**config.mk**
```make
export PLATFORM = ihp-sg13g2
export DESIGN_NAME = host_bus_arbiter
export DESIGN_NICKNAME = d
export VERILOG_FILES = /design/src/rtl/host_arb_pkg.sv /design/src/rtl/rr_arbiter.sv /design/src/rtl/host_bus_arbiter.sv
export SDC_FILE = /design/constraint.sdc
export NUM_CORES = 1
export LEC_CHECK = 0
export ABC_AREA = 1
export BUFFER_PORTS_ARGS = -buffer_cell sg13g2_buf_2
export CORE_MARGIN = 20
export CORE_UTILIZATION = 49
export DETAILED_ROUTE_END_ITERATION = 6
export HOLD_SLACK_MARGIN = 0.05
export PLACE_DENSITY = 0.94
export SYNTH_ARGS = -nofsm -noshare
export SYNTH_HDL_FRONTEND = slang
export SYNTH_SLANG_ARGS = --single-unit
```
**constraint.sdc**
```tcl
create_clock -name sys_clk -period 1.16 [get_ports sys_clk]
set_input_delay 0.232 -clock sys_clk [delete_from_list [all_inputs] [get_ports sys_clk]]
set_output_delay 0.232 -clock sys_clk [all_outputs]
set_load 0.1 [all_outputs]
```
**src/rtl/host_arb_pkg.sv**
```systemverilog
// host_arb_pkg: shared widths, abort read-data pattern and arbiter FSM states.
package host_arb_pkg;
  localparam int ADDR_W = 32;
  localparam int DATA_W = 32;
  localparam int STRB_W = 4;
  localparam logic [DATA_W-1:0] TIMEOUT_RDATA = 32'hDEAD_BEEF;
  typedef enum logic {ARB_IDLE, ARB_BUSY} arb_state_e;
endpackage

```
**src/rtl/rr_arbiter.sv**
```systemverilog
// rr_arbiter: combinational round-robin pick, searching upward from last+1 with wrap.
module rr_arbiter #(
  parameter int N = 2
) (
  input  logic [N-1:0]         req,
  input  logic [$clog2(N)-1:0] last,
  output logic [$clog2(N)-1:0] winner,
  output logic                 any_req
);
  localparam int IW = $clog2(N);
  logic [IW-1:0] start;
  logic [N-1:0]  rot;
  // A start of N (non power-of-two wrap) shifts the doubled vector by N, which is the same as 0.
  assign start = last + IW'(1);
  assign rot = N'({req, req} >> start);
  assign any_req = |req;
  always_comb begin
    winner = '0;
    for (int k = N - 1; k >= 0; k--)
      if (rot[k]) winner = IW'((int'(start) + k) % N);
  end
endmodule

```
**src/rtl/host_bus_arbiter.sv**
```systemverilog
// host_bus_arbiter: round-robin sharing of the host memory port between NUM_REQ masters.
// Define HOST_ARB_TIMEOUT_EN to enable the downstream watchdog (TIMEOUT_CYCLES).
module host_bus_arbiter
  import host_arb_pkg::*;
#(
  parameter int NUM_REQ        = 2,
  parameter int TIMEOUT_CYCLES = 256
) (
  input  logic                      sys_clk,
  input  logic                      rst,
  input  logic [NUM_REQ-1:0]        req_valid,
  output logic [NUM_REQ-1:0]        req_ready,
  input  logic [NUM_REQ*ADDR_W-1:0] req_addr,
  input  logic [NUM_REQ*DATA_W-1:0] req_wdata,
  input  logic [NUM_REQ*STRB_W-1:0] req_wstrb,
  output logic [DATA_W-1:0]         req_rdata,
  output logic                      host_valid,
  input  logic                      host_ready,
  output logic [ADDR_W-1:0]         host_addr,
  output logic [DATA_W-1:0]         host_wdata,
  output logic [STRB_W-1:0]         host_wstrb,
  input  logic [DATA_W-1:0]         host_rdata,
  output logic [$clog2(NUM_REQ)-1:0] grant_idx,
  output logic                      busy,
  output logic                      timeout_err
);
  localparam int IW = $clog2(NUM_REQ);
  if (NUM_REQ < 2 || NUM_REQ > 8 || TIMEOUT_CYCLES < 2) begin : g_bad_cfg
    $error("host_bus_arbiter: unsupported NUM_REQ or TIMEOUT_CYCLES");
  end
  arb_state_e        state_q, state_d;
  logic [ADDR_W-1:0] addr_q, addr_d;
  logic [DATA_W-1:0] wdata_q, wdata_d;
  logic [STRB_W-1:0] strb_q, strb_d;
  logic [IW-1:0]     grant_q, grant_d;
  logic [IW-1:0]     last_q, last_d;
  logic [IW-1:0]     winner;
  logic              any_req;
  logic              tmo;
  logic              done;
  rr_arbiter #(.N(NUM_REQ)) u_rr (
    .req     (req_valid),
    .last    (last_q),
    .winner  (winner),
    .any_req (any_req)
  );
`ifdef HOST_ARB_TIMEOUT_EN
  localparam int CW = $clog2(TIMEOUT_CYCLES);
  logic [CW-1:0] cnt_q, cnt_d;
  assign cnt_d = (state_q == ARB_IDLE) ? '0 : cnt_q + CW'(1);
  assign tmo = state_q == ARB_BUSY && cnt_q == CW'(TIMEOUT_CYCLES - 1) && !host_ready;
  always_ff @(posedge sys_clk) cnt_q <= rst ? '0 : cnt_d;
`else
  assign tmo = 1'b0;
`endif
  // Gated by rst so a transaction lost to reset never signals completion.
  assign done = !rst && state_q == ARB_BUSY && (host_ready || tmo);
  assign timeout_err = done && !host_ready;
  assign req_ready = done ? NUM_REQ'(1) << grant_q : '0;
  assign req_rdata = !done ? '0 : host_ready ? host_rdata : TIMEOUT_RDATA;
  assign host_valid = state_q == ARB_BUSY;
  assign busy = state_q == ARB_BUSY;
  assign host_addr = addr_q;
  assign host_wdata = wdata_q;
  assign host_wstrb = strb_q;
  assign grant_idx = grant_q;
  always_comb begin
    state_d = state_q;
    addr_d = addr_q;
    wdata_d = wdata_q;
    strb_d = strb_q;
    grant_d = grant_q;
    last_d = last_q;
    if (state_q == ARB_IDLE && any_req) begin
      state_d = ARB_BUSY;
      addr_d = req_addr[{winner, 5'd0} +: ADDR_W];
      wdata_d = req_wdata[{winner, 5'd0} +: DATA_W];
      strb_d = req_wstrb[{winner, 2'd0} +: STRB_W];
      grant_d = winner;
    end else if (done) begin
      state_d = ARB_IDLE;
      last_d = grant_q;
    end
  end
  always_ff @(posedge sys_clk) begin
    if (rst) begin
      state_q <= ARB_IDLE;
      addr_q <= '0;
      wdata_q <= '0;
      strb_q <= '0;
      grant_q <= '0;
      last_q <= IW'(NUM_REQ - 1);
    end else begin
      state_q <= state_d;
      addr_q <= addr_d;
      wdata_q <= wdata_d;
      strb_q <= strb_d;
      grant_q <= grant_d;
      last_q <= last_d;
    end
  end
endmodule

```
### Word-level counts from Yosys, hierarchy flattened

Index checks and enable logic that the tools add are counted.

| storage, ports and cells | value |
|---|---|
| flip-flop bits (word level) | 71 |
| input bits | 173 |
| output and inout bits | 106 |
| logic and storage cells | 31 |

| operators by class | value |
|---|---|
| $add $sub $neg | 2 |
| shifts and indexed selects | 5 |
| mux-type cells | 7 |
| bitwise gates (word level) | 2 |
| reductions and logical operators | 9 |

Operator list:

| kind | number |
|---|---|
| 64-bit by 7-bit variable part select with 32-bit output | 2 |
| 32-bit two-way mux | 2 |
| 8-bit by 4-bit variable part select with 4-bit output | 1 |
| 1-bit logical AND | 4 |
| 1-bit two-way mux | 4 |
| 4-bit by 1-bit right shift with 2-bit output | 1 |
| 1-bit adder, second input constant | 2 |
| 1-bit logical NOT | 2 |
| 2-bit two-way mux | 1 |
| 1-bit inverter | 2 |
| 2-bit AND reduction | 1 |
| 2-bit nonzero test | 1 |
| 2-bit OR reduction | 1 |
| 1-bit by 1-bit << shifter with 2-bit output, first input constant | 1 |

### Depth between registers and ports, before layout

Gate-level depths: netlist of the first run.

| logic depth | value |
|---|---|
| word-level depth | 5 |
| depth in mapped cells | 10 |

### Cells and area by module

A second synthesis of the first run with hierarchy kept.

| second synthesis, totals | value |
|---|---|
| cells, all modules | 715 |
| area, all modules | 9015.8 sq um |

By module, submodules not included:

| module | instances | cells each | area each (sq um) | seq. area each (sq um) |
|---|---|---|---|---|
| host_bus_arbiter | 1 | 712 | 8981.3 | 3478.2 |
| rr_arbiter | 1 | 3 | 34.5 | 0.0 |

### Worst setup path after synthesis of the first run

No wires, ideal clock.

| path | value |
|---|---|
| path type | register -> output |
| start point | reg state_q (netlist: busy) |
| end point | out req_rdata[0] |
| data arrival time | 1.569 ns |
| required time | 0.928 ns |
| setup slack | -0.641 ns |
| cell stages (with the launch flop) | 6 |
| path buffers | 1 |
| path through | dfrbpq_1 -> inv_1 -> nor3_1 -> inv_1 -> buf_2 -> nor2b_1 |

| on the way | value |
|---|---|
| cells in the longest elaborated chain, start to end | 3 |

Ends and longest elaborated chain:

| item | RTL line | source |
|---|---|---|
| start, declared | host_bus_arbiter.sv:31 | `arb_state_e state_q, state_d;` |
| start signal, assigned | host_bus_arbiter.sv:94 | `state_q <= state_d;` |
| 1-bit logical AND (2 in a row) | host_bus_arbiter.sv:57 | `assign done = !rst && state_q == ARB_BUSY && (host_ready \|\| tmo);` |
| 32-bit two-way mux | host_bus_arbiter.sv:60 | `assign req_rdata = !done ? '0 : host_ready ? host_rdata : TIMEOUT_RDATA;` |
| end, declared | host_bus_arbiter.sv:16 | `output logic [DATA_W-1:0] req_rdata,` |

No other way between the ends.

### Worst setup path in the final report of the first run

| path | value |
|---|---|
| start point | reg state_q (netlist: busy) |
| end point | out req_rdata[20] |

Same word-level chain as after synthesis.

==> results summary, run 1 <==
The count of mapped cells out of synthesis came out at 652. The arrival time of the worst setup path is 1130 ps. The critical register-to-register path endpoint is host_wdata[30]$_SDFFE_PP0P_. Among cell families on the critical path, the largest total delay comes from buffers and inverters. In this run the worst hold path is classified as in2reg.

The highest clock rate came out at 0.735 GHz. Tracing the worst setup path back leads to its startpoint at busy$_SDFFE_PP0P_. The dominant cell type by count on the critical path is sg13g2_inv_4. In this design, the stage delay of the slowest critical-path cell is 200 ps. After clock tree synthesis, the clock-pin slew on the worst setup and hold paths is 30 ps. The vias per cell came out at 5.02. In the final layout, the share of cells above drive strength 1 is 0.460.

The half-perimeter wire length after placement came out at 23500 µm. The transition time at the pin with the least slew margin came out at 249 ps. For this design, the sink count on the clock tree is 71. The floorplan step set the die width to 176 µm.

Of the post-synthesis cell area, the dominant cell type holds 0.383. In the post-route analysis, the smallest setup slack over all paths is -201 ps. The total overflow left after global routing is 0. sg13g2_nor2_1 is the most common cell in the netlist. The final core utilization is 0.779. At the later pin of the worst-skew pair, clock insertion delay measures 330 ps. The worst hold slack is 157 ps. In this run the most critical hold path is launched from req_wstrb[7]. The depth of the worst register-to-register path came out at 7. The count of warnings emitted by yosys is 1. Hold repair after CTS inserted 0 buffers. Synthesis inferred 71 register bits. Setup repair after global routing could not meet its margin everywhere. The core footprint is 18000 µm².

The required time at the endpoint of the critical path is 930 ps. In the post-synthesis netlist, the biggest area contributors are sg13g2_dfrbpq_1, sg13g2_nor2b_2, sg13g2_nor2_1. Across the run, the number of max-cap violations was 0. The number of nets in the final layout is 1228. The synthesized area divided by synthesized cell count came out at 13.9 µm². The effective utilization at floorplan came out at 0.505. The power density of the placed cells is 566 nW/µm². The count of different cell masters after synthesis came out at 19.

The length of the first detailed-routing pass in iterations is 5. The final routed wire length divided by cell count is 26.3 µm. The number of buffers added on ports came out at 277. The final clock period utilization by the worst path came out at 1.17.

The instance count along the most critical hold path came out at 4. The CTS tree is built. The pin count of the biggest net entering global routing is 17. The total global routing track utilization is 0.121. Clock tree synthesis selected as its root buffer the cell sg13g2_buf_4. Among all flip-flop cells after synthesis, the most frequent one is sg13g2_dfrbpq_1. On the final layout, the worst clock skew is 4.47 ps. The setup slack after placement is -20.9 ps. The count of final max-slew check failures is 0. The analysis attributes to cell leakage a power of 394 nW. The antenna diode count is 0. In this run the deepest clock path goes through 2 buffers.

At the end of routability-driven placement, the weighted congestion stood at 0.644. For hold timing, the worst endpoint is host_wstrb[3]$_SDFFE_PP0P_. The I/O pin total is 279. The final reports fail on max-fanout violations, negative setup slack. By count the netlist is led by sg13g2_nor2_1, sg13g2_nand2_1, sg13g2_nor2b_1, sg13g2_nor2b_2, sg13g2_dfrbpq_1. The initial detailed-routing violation count is 307. The critical path endpoint category is a primary output. The number of max-fanout violations in the final report is 1. The minimum setup slack among reg-to-reg paths is 90 ps.

By startpoint and endpoint, the worst setup path is classified as reg2out. Measured against its own limit, the worst slew margin works out to 0.901. The maximum fanout encountered on the critical timing path is 6. The total die area is 31000 µm².

Traced cell by cell, the critical path runs through inv_4 -> nor3_2 -> inv_4 -> buf_4 -> buf_8 -> nor2b_2 -> buf_16. The H-tree level count came out at 4. The overall power is 0.00792 W.

The final-layout setup total negative slack is -5220 ps. The via total after detailed routing is 5333. Setup violations remaining at the end of the flow were counted as 34.

The row count came out at 35. The TritonCTS buffer count is 17. The number of tap cells added at floorplan came out at 0. The first global-routing pass estimated 41100 µm of wire. The critical path contains buffers and inverters numbering 5 combined.

The total count of hold-check failures in the final report came out at 0. The synthesized design spends more area on one cell type than any other, namely sg13g2_dfrbpq_1. The area of the mapped netlist is 9080 µm².

The routed wire length is 27900 µm. In this run the vertical extent of the chip is 176 µm. The remaining antenna violation count after routing came out at 0. The via count of the first global-routing pass came to 5380.

Of the synthesized area, sequential elements account for 0.383. The launching element type of the critical path is a register. The run finished, with violations left. The worst register-to-register path begins at busy$_SDFFE_PP0P_. The standard cell with the maximum stage delay on the critical path is sg13g2_dfrbpq_2. The initial antenna violation count came out at 0.

The area growth from synthesis to layout is 54.2%. The routed design could run at a clock period as short as 1360 ps. The maximum vdd drop came out at 0.0164 V. The DRC violations left came out at 0.
## logic make-up after synthesis
family / Yosys count / share of synthesized area
compound gates: 5 / 0.00500
buf+inv: 58 / 0.100
flops: 71 / 0.383
other cells: 2 / 0.00160
simple gates: 516 / 0.510
## what timing repair did
action                                  in CTS  in global routing
resized for setup                           10                  7
setup buffers                                6                  5
endpoints found under the hold margin        0                  0
pin swaps                                    2                  3
cloned                                       0                  0
endpoints found under the setup margin      34                 38
## area by class of cell
| cell class | instances | area [µm²] |
|---|---|---|
| fill | 771 | 3980 |
| clock inverter | 9 | 49.0 |
| inverter | 6 | 43.5 |
| timing repair buffer | 366 | 4700 |
| sequential | 71 | 3480 |
| tie | 72 | 523 |
| clock buffer | 17 | 392 |
| multi-input combinational | 521 | 4810 |
## worst min-delay path: cells and delay by family
kind / cells / cell delay, ps
simple gates: 3 / 160
buf+inv: 1 / 60
## layer usage
metal	wire (µm)	track usage	vias up	part of all wire
Metal5	24	0	-	0.00086
Metal3	12000	0.180	188	0.43
Metal1	-	-	2800	-
Metal2	14500	0.316	2340	0.52
Metal4	1330	0.00455	5	0.048
## flip-flops by register name, summed over array words and instances, names as in the netlist
| name | count |
|---|---|
| host_addr | 32 |
| busy | 1 |
| host_wstrb | 4 |
| last_q | 1 |
| host_wdata | 32 |
| grant_idx | 1 |
## per-stage QoR
step,instances,area [µm²]
final,1062,14000
after global routing,1062,14000
after CTS,1059,13900
after detailed placement,1028,13400
after global placement,1028,13400
after floorplan,722,9770
## placed cells by master (no fill, tap or decap), types with 28 or more instances in the layout
cell type,n
sg13g2_buf_1,57
sg13g2_nor2_1,136
sg13g2_buf_2,255
sg13g2_dfrbpq_1,70
sg13g2_nand3_1,69
sg13g2_nor2b_2,113
sg13g2_buf_16,35
sg13g2_nand2_2,42
sg13g2_buf_8,28
sg13g2_tiehi,71
sg13g2_nor2b_1,55
sg13g2_nand2_1,96
## report_power, final
group / switching [W] / internal (W)
Clock: 0.000705 / 0.00106
Combinational: 0.00160 / 0.000895
Sequential: 0.0000785 / 0.00359
## worst max-delay path by stage
stage,end,slack (ps),cells past startpoint
floorplan,req_ready[1],-100,5
global placement,req_rdata[14],30,8
global route,req_rdata[20],-280,7
CTS,req_rdata[22],-220,7
finish,req_rdata[20],-200,7
detailed placement,req_rdata[10],-20,7
Note: power is estimated with default switching activity, not from simulation.
==> run 2: changes to the inputs <==
- CORE_UTILIZATION: 49 -> 44
- PLACE_DENSITY: 0.94 -> 0.9
- SETUP_SLACK_MARGIN: default -> 0.4
- clock period: 1.16 -> 1.2 ns (I/O delays scaled with it)
==> run 2 against run 1 <==
Effect of this change: the run still ends with max-fanout violations, negative setup slack unresolved; routed wire length up 57%; sequential share of layout area down 5.2 points; non-clock buffer count up 72; design area up 31%; sequential power up 2%; die area up 8.7%; first-iteration DRC count rose to 2.8 times the previous value; worst setup slack worse by 33 ps; critical path type unchanged; largest power group unchanged; highest routed layer unchanged.
==> results summary, run 2 (synthesis results as in run 1) <==
The remaining global-route overflow came out at 0. The H-tree level count is 4. The instance area after placement is 13600 µm². The time the final worst path needs with I/O delays and setup is 1430 ps. The instance count after placement with tap cells included came out at 1032.

The maximum fanout encountered on the critical timing path is 8. The clock network latency to the later pin of the worst-skew pair came out at 300 ps. For the worst setup path, the data arrival time is 1190 ps.

Tap insertion was completed with 0 tapcells. The critical register-to-register path endpoint is host_wdata[4]$_SDFFE_PP0P_. The startpoint identified for the worst hold timing path is req_wdata[46]. The floorplan step set the die height to 184 µm.

The signal on the critical path passes through inv_4 -> nor3_2 -> inv_4 -> buf_8 -> nor2b_2 -> buf_16. Max-cap violations in this run came to 0. The number of non-filler instances in the completed layout is 1134.

The path class of the tightest hold or removal check is in2reg. Setup repair after global routing could not meet its margin everywhere. The half-perimeter wire length after placement is 22600 µm. The die width came out at 184 µm. STA classifies the critical path startpoint as a register. The setup slack after placement is 49.5 ps. The overall power came out at 0.0104 W.

The initial detailed-routing violation count is 867. Leaving out fill and tap cells, the most frequent cell in the layout is sg13g2_buf_2. In this run, post-CTS hold repair placed 0 buffers.

The initial antenna violation count is 0. The die covers 33700 µm². The clock root buffer is sg13g2_buf_8. Hold is met by 212 ps. The routed wire length came out at 43800 µm. The maximum single-stage delay on the critical path is 210 ps.

The top cell types in the final layout, fill and taps aside, are sg13g2_buf_2, sg13g2_nor2b_2, sg13g2_buf_16, sg13g2_buf_1, sg13g2_nand2_1. The highest clock rate is 0.697 GHz. The number of nets in the final layout is 1300. Broken down by cell family, the worst path's largest delay share belongs to buffers and inverters.

For this design, the slowest cell found on the critical path is sg13g2_dfrbpq_2. The combined area of the multi-input logic cells is 5130 µm². The footprint of the flip-flops and latches is 3600 µm². The checks that failed: max-fanout violations, negative setup slack. The worst setup path is captured at a primary output. The total count of hold-check failures in the final report came out at 0. The number of buffers added on ports is 277. The I/O pin total came out at 279. The register clock-pin slew on the reported worst setup and hold paths came out at 30 ps. Entering global routing, the biggest net connects 17 pins. Measured against its own limit, the worst slew margin works out to 0.899. After floorplanning, the core was sized to cover 20000 µm². Setup slack on the critical path of the routed design comes to -234 ps. For this design the static power due to leakage is 430 nW. The number of max-fanout violations in the final report came out at 1. The via total after detailed routing is 6960.

The path type of the worst setup path is reg2out. The clock skew after layout came out at 5.52 ps. The length of the first detailed-routing pass in iterations came out at 5. Fill cells in the final layout number 403. The minimum setup slack among reg-to-reg paths came out at -80 ps. The number of antenna diodes in the final layout is 0. In this design, the critical path's most frequently occurring cell is sg13g2_inv_4.

The power density of the placed cells came out at 570 nW/µm². The remaining antenna violation count after routing is 0. For this run, design rule violations remaining after detail routing come to 0. The final design instance area without fill is 18300 µm². The TritonCTS buffer count is 17.

Of the available clock period, the critical path in the final layout requires 1.20. The final routed wire length divided by cell count came out at 38.6 µm. The depth of the worst register-to-register path is 11. The transition time at the pin with the least slew margin is 254 ps. The run finished, with violations left. The effective utilization at floorplan is 0.454. The area growth from synthesis to layout is 101%. The longest clock path from root to sink contains 2 buffers. The maximum vdd drop is 0.0151 V. The wire length of the first global-routing pass came out at 53700 µm. Counting instances, the worst hold path has a depth of 4. The count of final max-slew check failures came out at 0. The total global routing track utilization came out at 0.147.

The number of buffers and inverters on the critical path is 4. The vias per cell is 6.14. The total setup violations reported at the end of the flow came out at 39.

The row count is 37. TritonCTS built the clock tree. The congestion estimate from routability-driven global placement came to 0.620. The worst register-to-register path begins at busy$_SDFFE_PP0P_. The end of the worst hold path is host_wdata[14]$_SDFFE_PP0P_.

The share of post-route cells with drive strength above 1 came out at 0.589. The via count of the first global-routing pass is 6377. The required time at the endpoint of the critical path is 960 ps. The clock net sink count came out at 71.
run 2: cell count changes in the layout (fill, tap and decap cells not counted), sizes merged:
cell	before	now
buf	383	455
run 2: repair_timing:
action,in CTS,in global routing
pin swaps,4,1
setup endpoints to repair,174,176
gates cloned,0,0
setup buffers,47,29
resized for setup,332,70
run 2: area by class of cell:
| type | instances | area share |
|---|---|---|
| Multi-Input combinational cell | 521 | 0.281 |
| Timing Repair Buffer | 438 | 0.448 |
| Clock buffer | 17 | 0.0410 |
| Inverter | 6 | 0.00238 |
| Sequential cell | 71 | 0.197 |
| Clock inverter | 9 | 0.00268 |
| Tie cell | 72 | 0.0286 |
run 2: through the flow:
step / utilization / TNS (ps)
final: 0.913 / -6320
after global routing: 0.913 / -7850
after CTS: 0.881 / -1980
after detailed placement: 0.678 / 0
after global placement: 0.678 / 0
after floorplan: - / -1940
run 2: routing by layer:
| layer | track usage | vias up | wire length, µm |
|---|---|---|---|
| Metal1 | - | 2946 | - |
| Metal2 | 0.396 | 3359 | 21700 |
| Metal3 | 0.198 | 631 | 16400 |
| Metal4 | 0.0216 | 24 | 5690 |
| Metal5 | 0 | - | 73 |
run 2: where the power goes:
| group | internal, W | switching (W) |
|---|---|---|
| sequential | 0.00353 | 0.000211 |
| clock | 0.00202 | 0.000989 |
| combinational | 0.00178 | 0.00187 |
run 2: how the worst max path moves through the flow:
stage	to	cells after the start	startpoint	slack, ps
global route	req_rdata[11]	6	busy$_SDFFE_PP0P_	-260
global placement	req_rdata[5]	7	host_ready	60
finish	req_rdata[28]	6	busy$_SDFFE_PP0P_	-230
detailed placement	req_rdata[7]	7	host_ready	50
floorplan	req_ready[1]	5	busy$_SDFFE_PP0P_	-70
CTS	req_rdata[17]	6	busy$_SDFFE_PP0P_	-80
run 2: worst register-to-register path, stage by stage (launching register included):
cell and delay, ps:
sg13g2_dfrbpq_2 210, sg13g2_buf_1 90, sg13g2_buf_8 80, sg13g2_buf_8 90, sg13g2_nor2_2 70, sg13g2_buf_8 120, sg13g2_buf_8 90, sg13g2_buf_16 70
sg13g2_buf_8 80, sg13g2_nor2_1 50, sg13g2_nor2_1 100, sg13g2_nor2b_2 130
==> run 3: changes to the inputs <==
==> constraint.sdc (replaced) <==
create_clock -name sys_clk -period 1.2 [get_ports sys_clk]
set_input_delay 0.12 -clock sys_clk [delete_from_list [all_inputs] [get_ports sys_clk]]
set_output_delay 0.12 -clock sys_clk [all_outputs]
set_load 0.1 [all_outputs]
==> run 3 against run 2 <==
Effect of this change: the run still ends with max-fanout violations, negative setup slack unresolved; sequential share of layout area up 0.57 points; routed wire length down 16%; critical endpoint is now host_wdata[28]$_SDFFE_PP0P_; critical path depth up 4; global-route usage down 2.6 points; worst setup slack better by 160 ps; design area down 5.5%; combinational power down 9.0%; hold slack worse by 120 ps; via count down 11%; critical path type is now reg2reg; fmax up 13%; cell count down 3.6%; first-iteration DRC count down 35%.
==> results summary, run 3 (synthesis results as in run 1) <==
Of the total power, the share spent switching nets is 0.291. The total count of hold-check failures in the final report is 0. The I/O pin total is 279.

The clock network latency to the later pin of the worst-skew pair is 290 ps. The worst hold slack is 87.0 ps. In the post-route analysis, the smallest setup slack over all paths is -71.6 ps.

The length of the first detailed-routing pass in iterations came out at 5. The share of total power in the clock network came out at 0.304. The clock net sink count came out at 71. The launching element type of the critical path is a register. The flow ran to the end, but the final reports show violations. The critical path launch point is busy$_SDFFE_PP0P_. The detail route stage leaves a number of antenna-violating nets equal to 0. The routed wire length is 36900 µm. The reported leakage power is 449 nW. TritonCTS built the clock tree. The final clock period utilization by the worst path came out at 1.06.

The number of buffers added on ports came out at 277. Row generation in the floorplan step produced 37 rows. The critical path ends at host_wdata[28]$_SDFFE_PP0P_.

The wire-length estimate of the detail-placed layout is 22800 µm. The checks that failed: max-fanout violations, negative setup slack. For the worst flop-to-flop path, the logic depth is 10. The critical path is of the reg2reg type.

For the final database, setup skew stands at 7.24 ps. The final weighted congestion of routability-driven global placement came out at 0.631. At the end of the flow, the number of nets in the layout was 1253. The minimum setup slack among reg-to-reg paths came out at -70 ps. The die width came out at 184 µm.

The via count of the first global-routing pass is 5657. The area growth from synthesis to layout came out at 90.2%. Measured against its own limit, the worst slew margin works out to 0.905.

The number of clock buffers added by TritonCTS is 17. In this run the power density over the cells is 580 nW/µm². The highest clock rate is 0.786 GHz. The core footprint is 20000 µm².

The slowest stage of the critical path is the sg13g2_dfrbpq_2 cell. The maximum fanout encountered on the critical timing path is 6. In this run the top signal layer used is Metal5. In the layout the commonest cells are sg13g2_buf_2, sg13g2_nor2b_2, sg13g2_nor2_2, sg13g2_buf_8, sg13g2_nand2_1. The transition time at the pin with the least slew margin is 238 ps. The vias per cell came out at 5.68. After clock tree synthesis, the clock-pin slew on the worst setup and hold paths is 30 ps.

The floorplan die height is 184 µm. Max-cap violations in this run came to 0. The wire length on Metal4 came out at 3620 µm. The power spent charging and discharging nets came out at 0.00291 W. Walking the worst path, the cells encountered are buf_1 -> buf_2 -> buf_8 -> nor2_2 -> buf_2 -> buf_8 -> buf_16 -> nor2_2 -> nor2_1 -> nor2b_2. The count of final max-slew check failures is 0.

The pin count of the biggest net entering global routing came out at 17. The part of the total power dissipated in combinational logic is 0.333. The initial detailed-routing violation count came out at 565.

Counting buffers and inverters, the worst setup path is 10 cells deep. The required time at the endpoint of the critical path came out at 1360 ps. The total global routing track utilization is 0.121. The H-tree level count is 4. Summed over all layers, the global routing overflow is 0. Broken down by cell family, the worst path's largest delay share belongs to buffers and inverters. The maximum single-stage delay on the critical path came out at 190 ps. The detailed router put a total of 19300 µm of wire on Metal2.

The worst-case IR drop observed on VDD is 0.0147 V. In the final layout, the share of cells above drive strength 1 is 0.622. The final design instance area without fill came out at 17300 µm².

The routed length on Metal3 came out at 13900 µm. The number of fill cells is 541. Setup repair after global routing could not meet its margin everywhere. The antenna diode count is 0. The arrival time of the worst setup path is 1430 ps. The path class of the tightest hold or removal check is in2reg. The total die area is 33700 µm². In this run the critical register-to-register path is launched from busy$_SDFFE_PP0P_. The tree is rooted in a sg13g2_buf_8. The instance area after placement is 13600 µm². The hold buffer count at cts is 0.

The final routed wire length divided by cell count came out at 33.8 µm. The total setup violations reported at the end of the flow came out at 32. The first global-routing pass estimated 44700 µm of wire. The number of tap cells added at floorplan is 0. The library cell used most frequently in the layout, excluding fill and tap cells, is sg13g2_buf_2.

The cell-internal power came out at 0.00710 W. The routed design could run at a clock period as short as 1270 ps. The effective utilization at floorplan is 0.454. In the routed design, unresolved DRC markers number 0.

The initial antenna violation count is 0. The number of max-fanout violations in the final report is 1. The worst register-to-register path ends at host_wdata[28]$_SDFFE_PP0P_. The via total after detailed routing is 6206.

The part of the power in registers came out at 0.363. The clock tree buffer depth is 2. STA classifies the critical path endpoint as a register. The number of buffers and inverters on the critical path is 6.
==> run 3: changes by cell type in the layout (fill, tap and decap cells not counted), moves of 43 or more <==
cell | previous run | this run
sg13g2_buf_1 | 103 | 56
sg13g2_dfrbpq_2 | 67 | 11
sg13g2_buf_16 | 122 | 79
sg13g2_nor2_1 | 82 | 28
sg13g2_dfrbpq_1 | 4 | 60
sg13g2_nor2_2 | 58 | 112
sg13g2_buf_8 | 38 | 86
==> run 3: power groups by stage <==
stage | Combinational [W] | Clock [W] | Sequential (W)
after floorplan | 0.00106 | 0 | 0.00432
after global placement | 0.00238 | 0 | 0.00357
after detailed placement | 0.00242 | 0 | 0.00358
after CTS | 0.00276 | 0.00301 | 0.00358
after global routing | 0.00345 | 0.00314 | 0.00365
final | 0.00333 | 0.00304 | 0.00364
==> run 3: how the worst min path moves through the flow <==
stage	endpoint	start	cells past startpoint	slack, ps
2_1_floorplan	busy$_SDFFE_PP0P_	host_ready	3	270
3_5_place_dp	last_q$_SDFFE_PP1P_	last_q$_SDFFE_PP1P_	2	310
3_3_place_gp	last_q$_SDFFE_PP1P_	last_q$_SDFFE_PP1P_	2	300
6_report	host_addr[18]$_SDFFE_PP0P_	req_addr[50]	4	90
5_1_grt	host_wstrb[0]$_SDFFE_PP0P_	req_wstrb[4]	4	80
4_1_cts	host_wstrb[3]$_SDFFE_PP0P_	req_wstrb[3]	5	70
==> run 3: area by class of cell <==
cell class	instances	area, µm²	area share
clock inverters	9	49.0	0.00284
multi-input cells	521	5350	0.310
flip-flops and latches	71	3500	0.203
repair buffers	391	7000	0.406
inverters	6	43.5	0.00252
clock buffers	23	793	0.0459
tie cells	72	523	0.0303
==> run 3: what timing repair did <==
action | in CTS | in global routing
pin swaps | 5 | 9
gates resized for setup | 157 | 209
endpoints found under the setup margin | 174 | 154
setup buffers | 15 | 17
hold endpoints to repair | 0 | 0
==> run 3: through the flow <==
stage / setup WS, ps / total power (W) / setup TNS, ps / utilization / std cells
finish: -71.6 / 0.0100 / -758 / 0.863 / 1093
global route: -88.6 / 0.0102 / -2000 / 0.863 / 1093
CTS: -9.76 / 0.00934 / -56.1 / 0.783 / 1076
detailed placement: -15.5 / 0.00600 / -26.6 / 0.680 / 1029
global placement: -0.301 / 0.00595 / -0.301 / 0.680 / 1029
floorplan: 25.7 / 0.00538 / 0 / - / 722
==> run 3: metal layers <==
metal,up-vias,track usage
Metal1,2859,-
Metal2,2943,0.325
Metal3,392,0.170
Metal4,12,0.00885
Metal5,-,0
==> run 3: worst min-delay path, stage by stage <==
cell	delay (ps)
sg13g2_buf_2	60
sg13g2_nand3_1	40
sg13g2_nor2b_1	90
sg13g2_nor2b_1	30
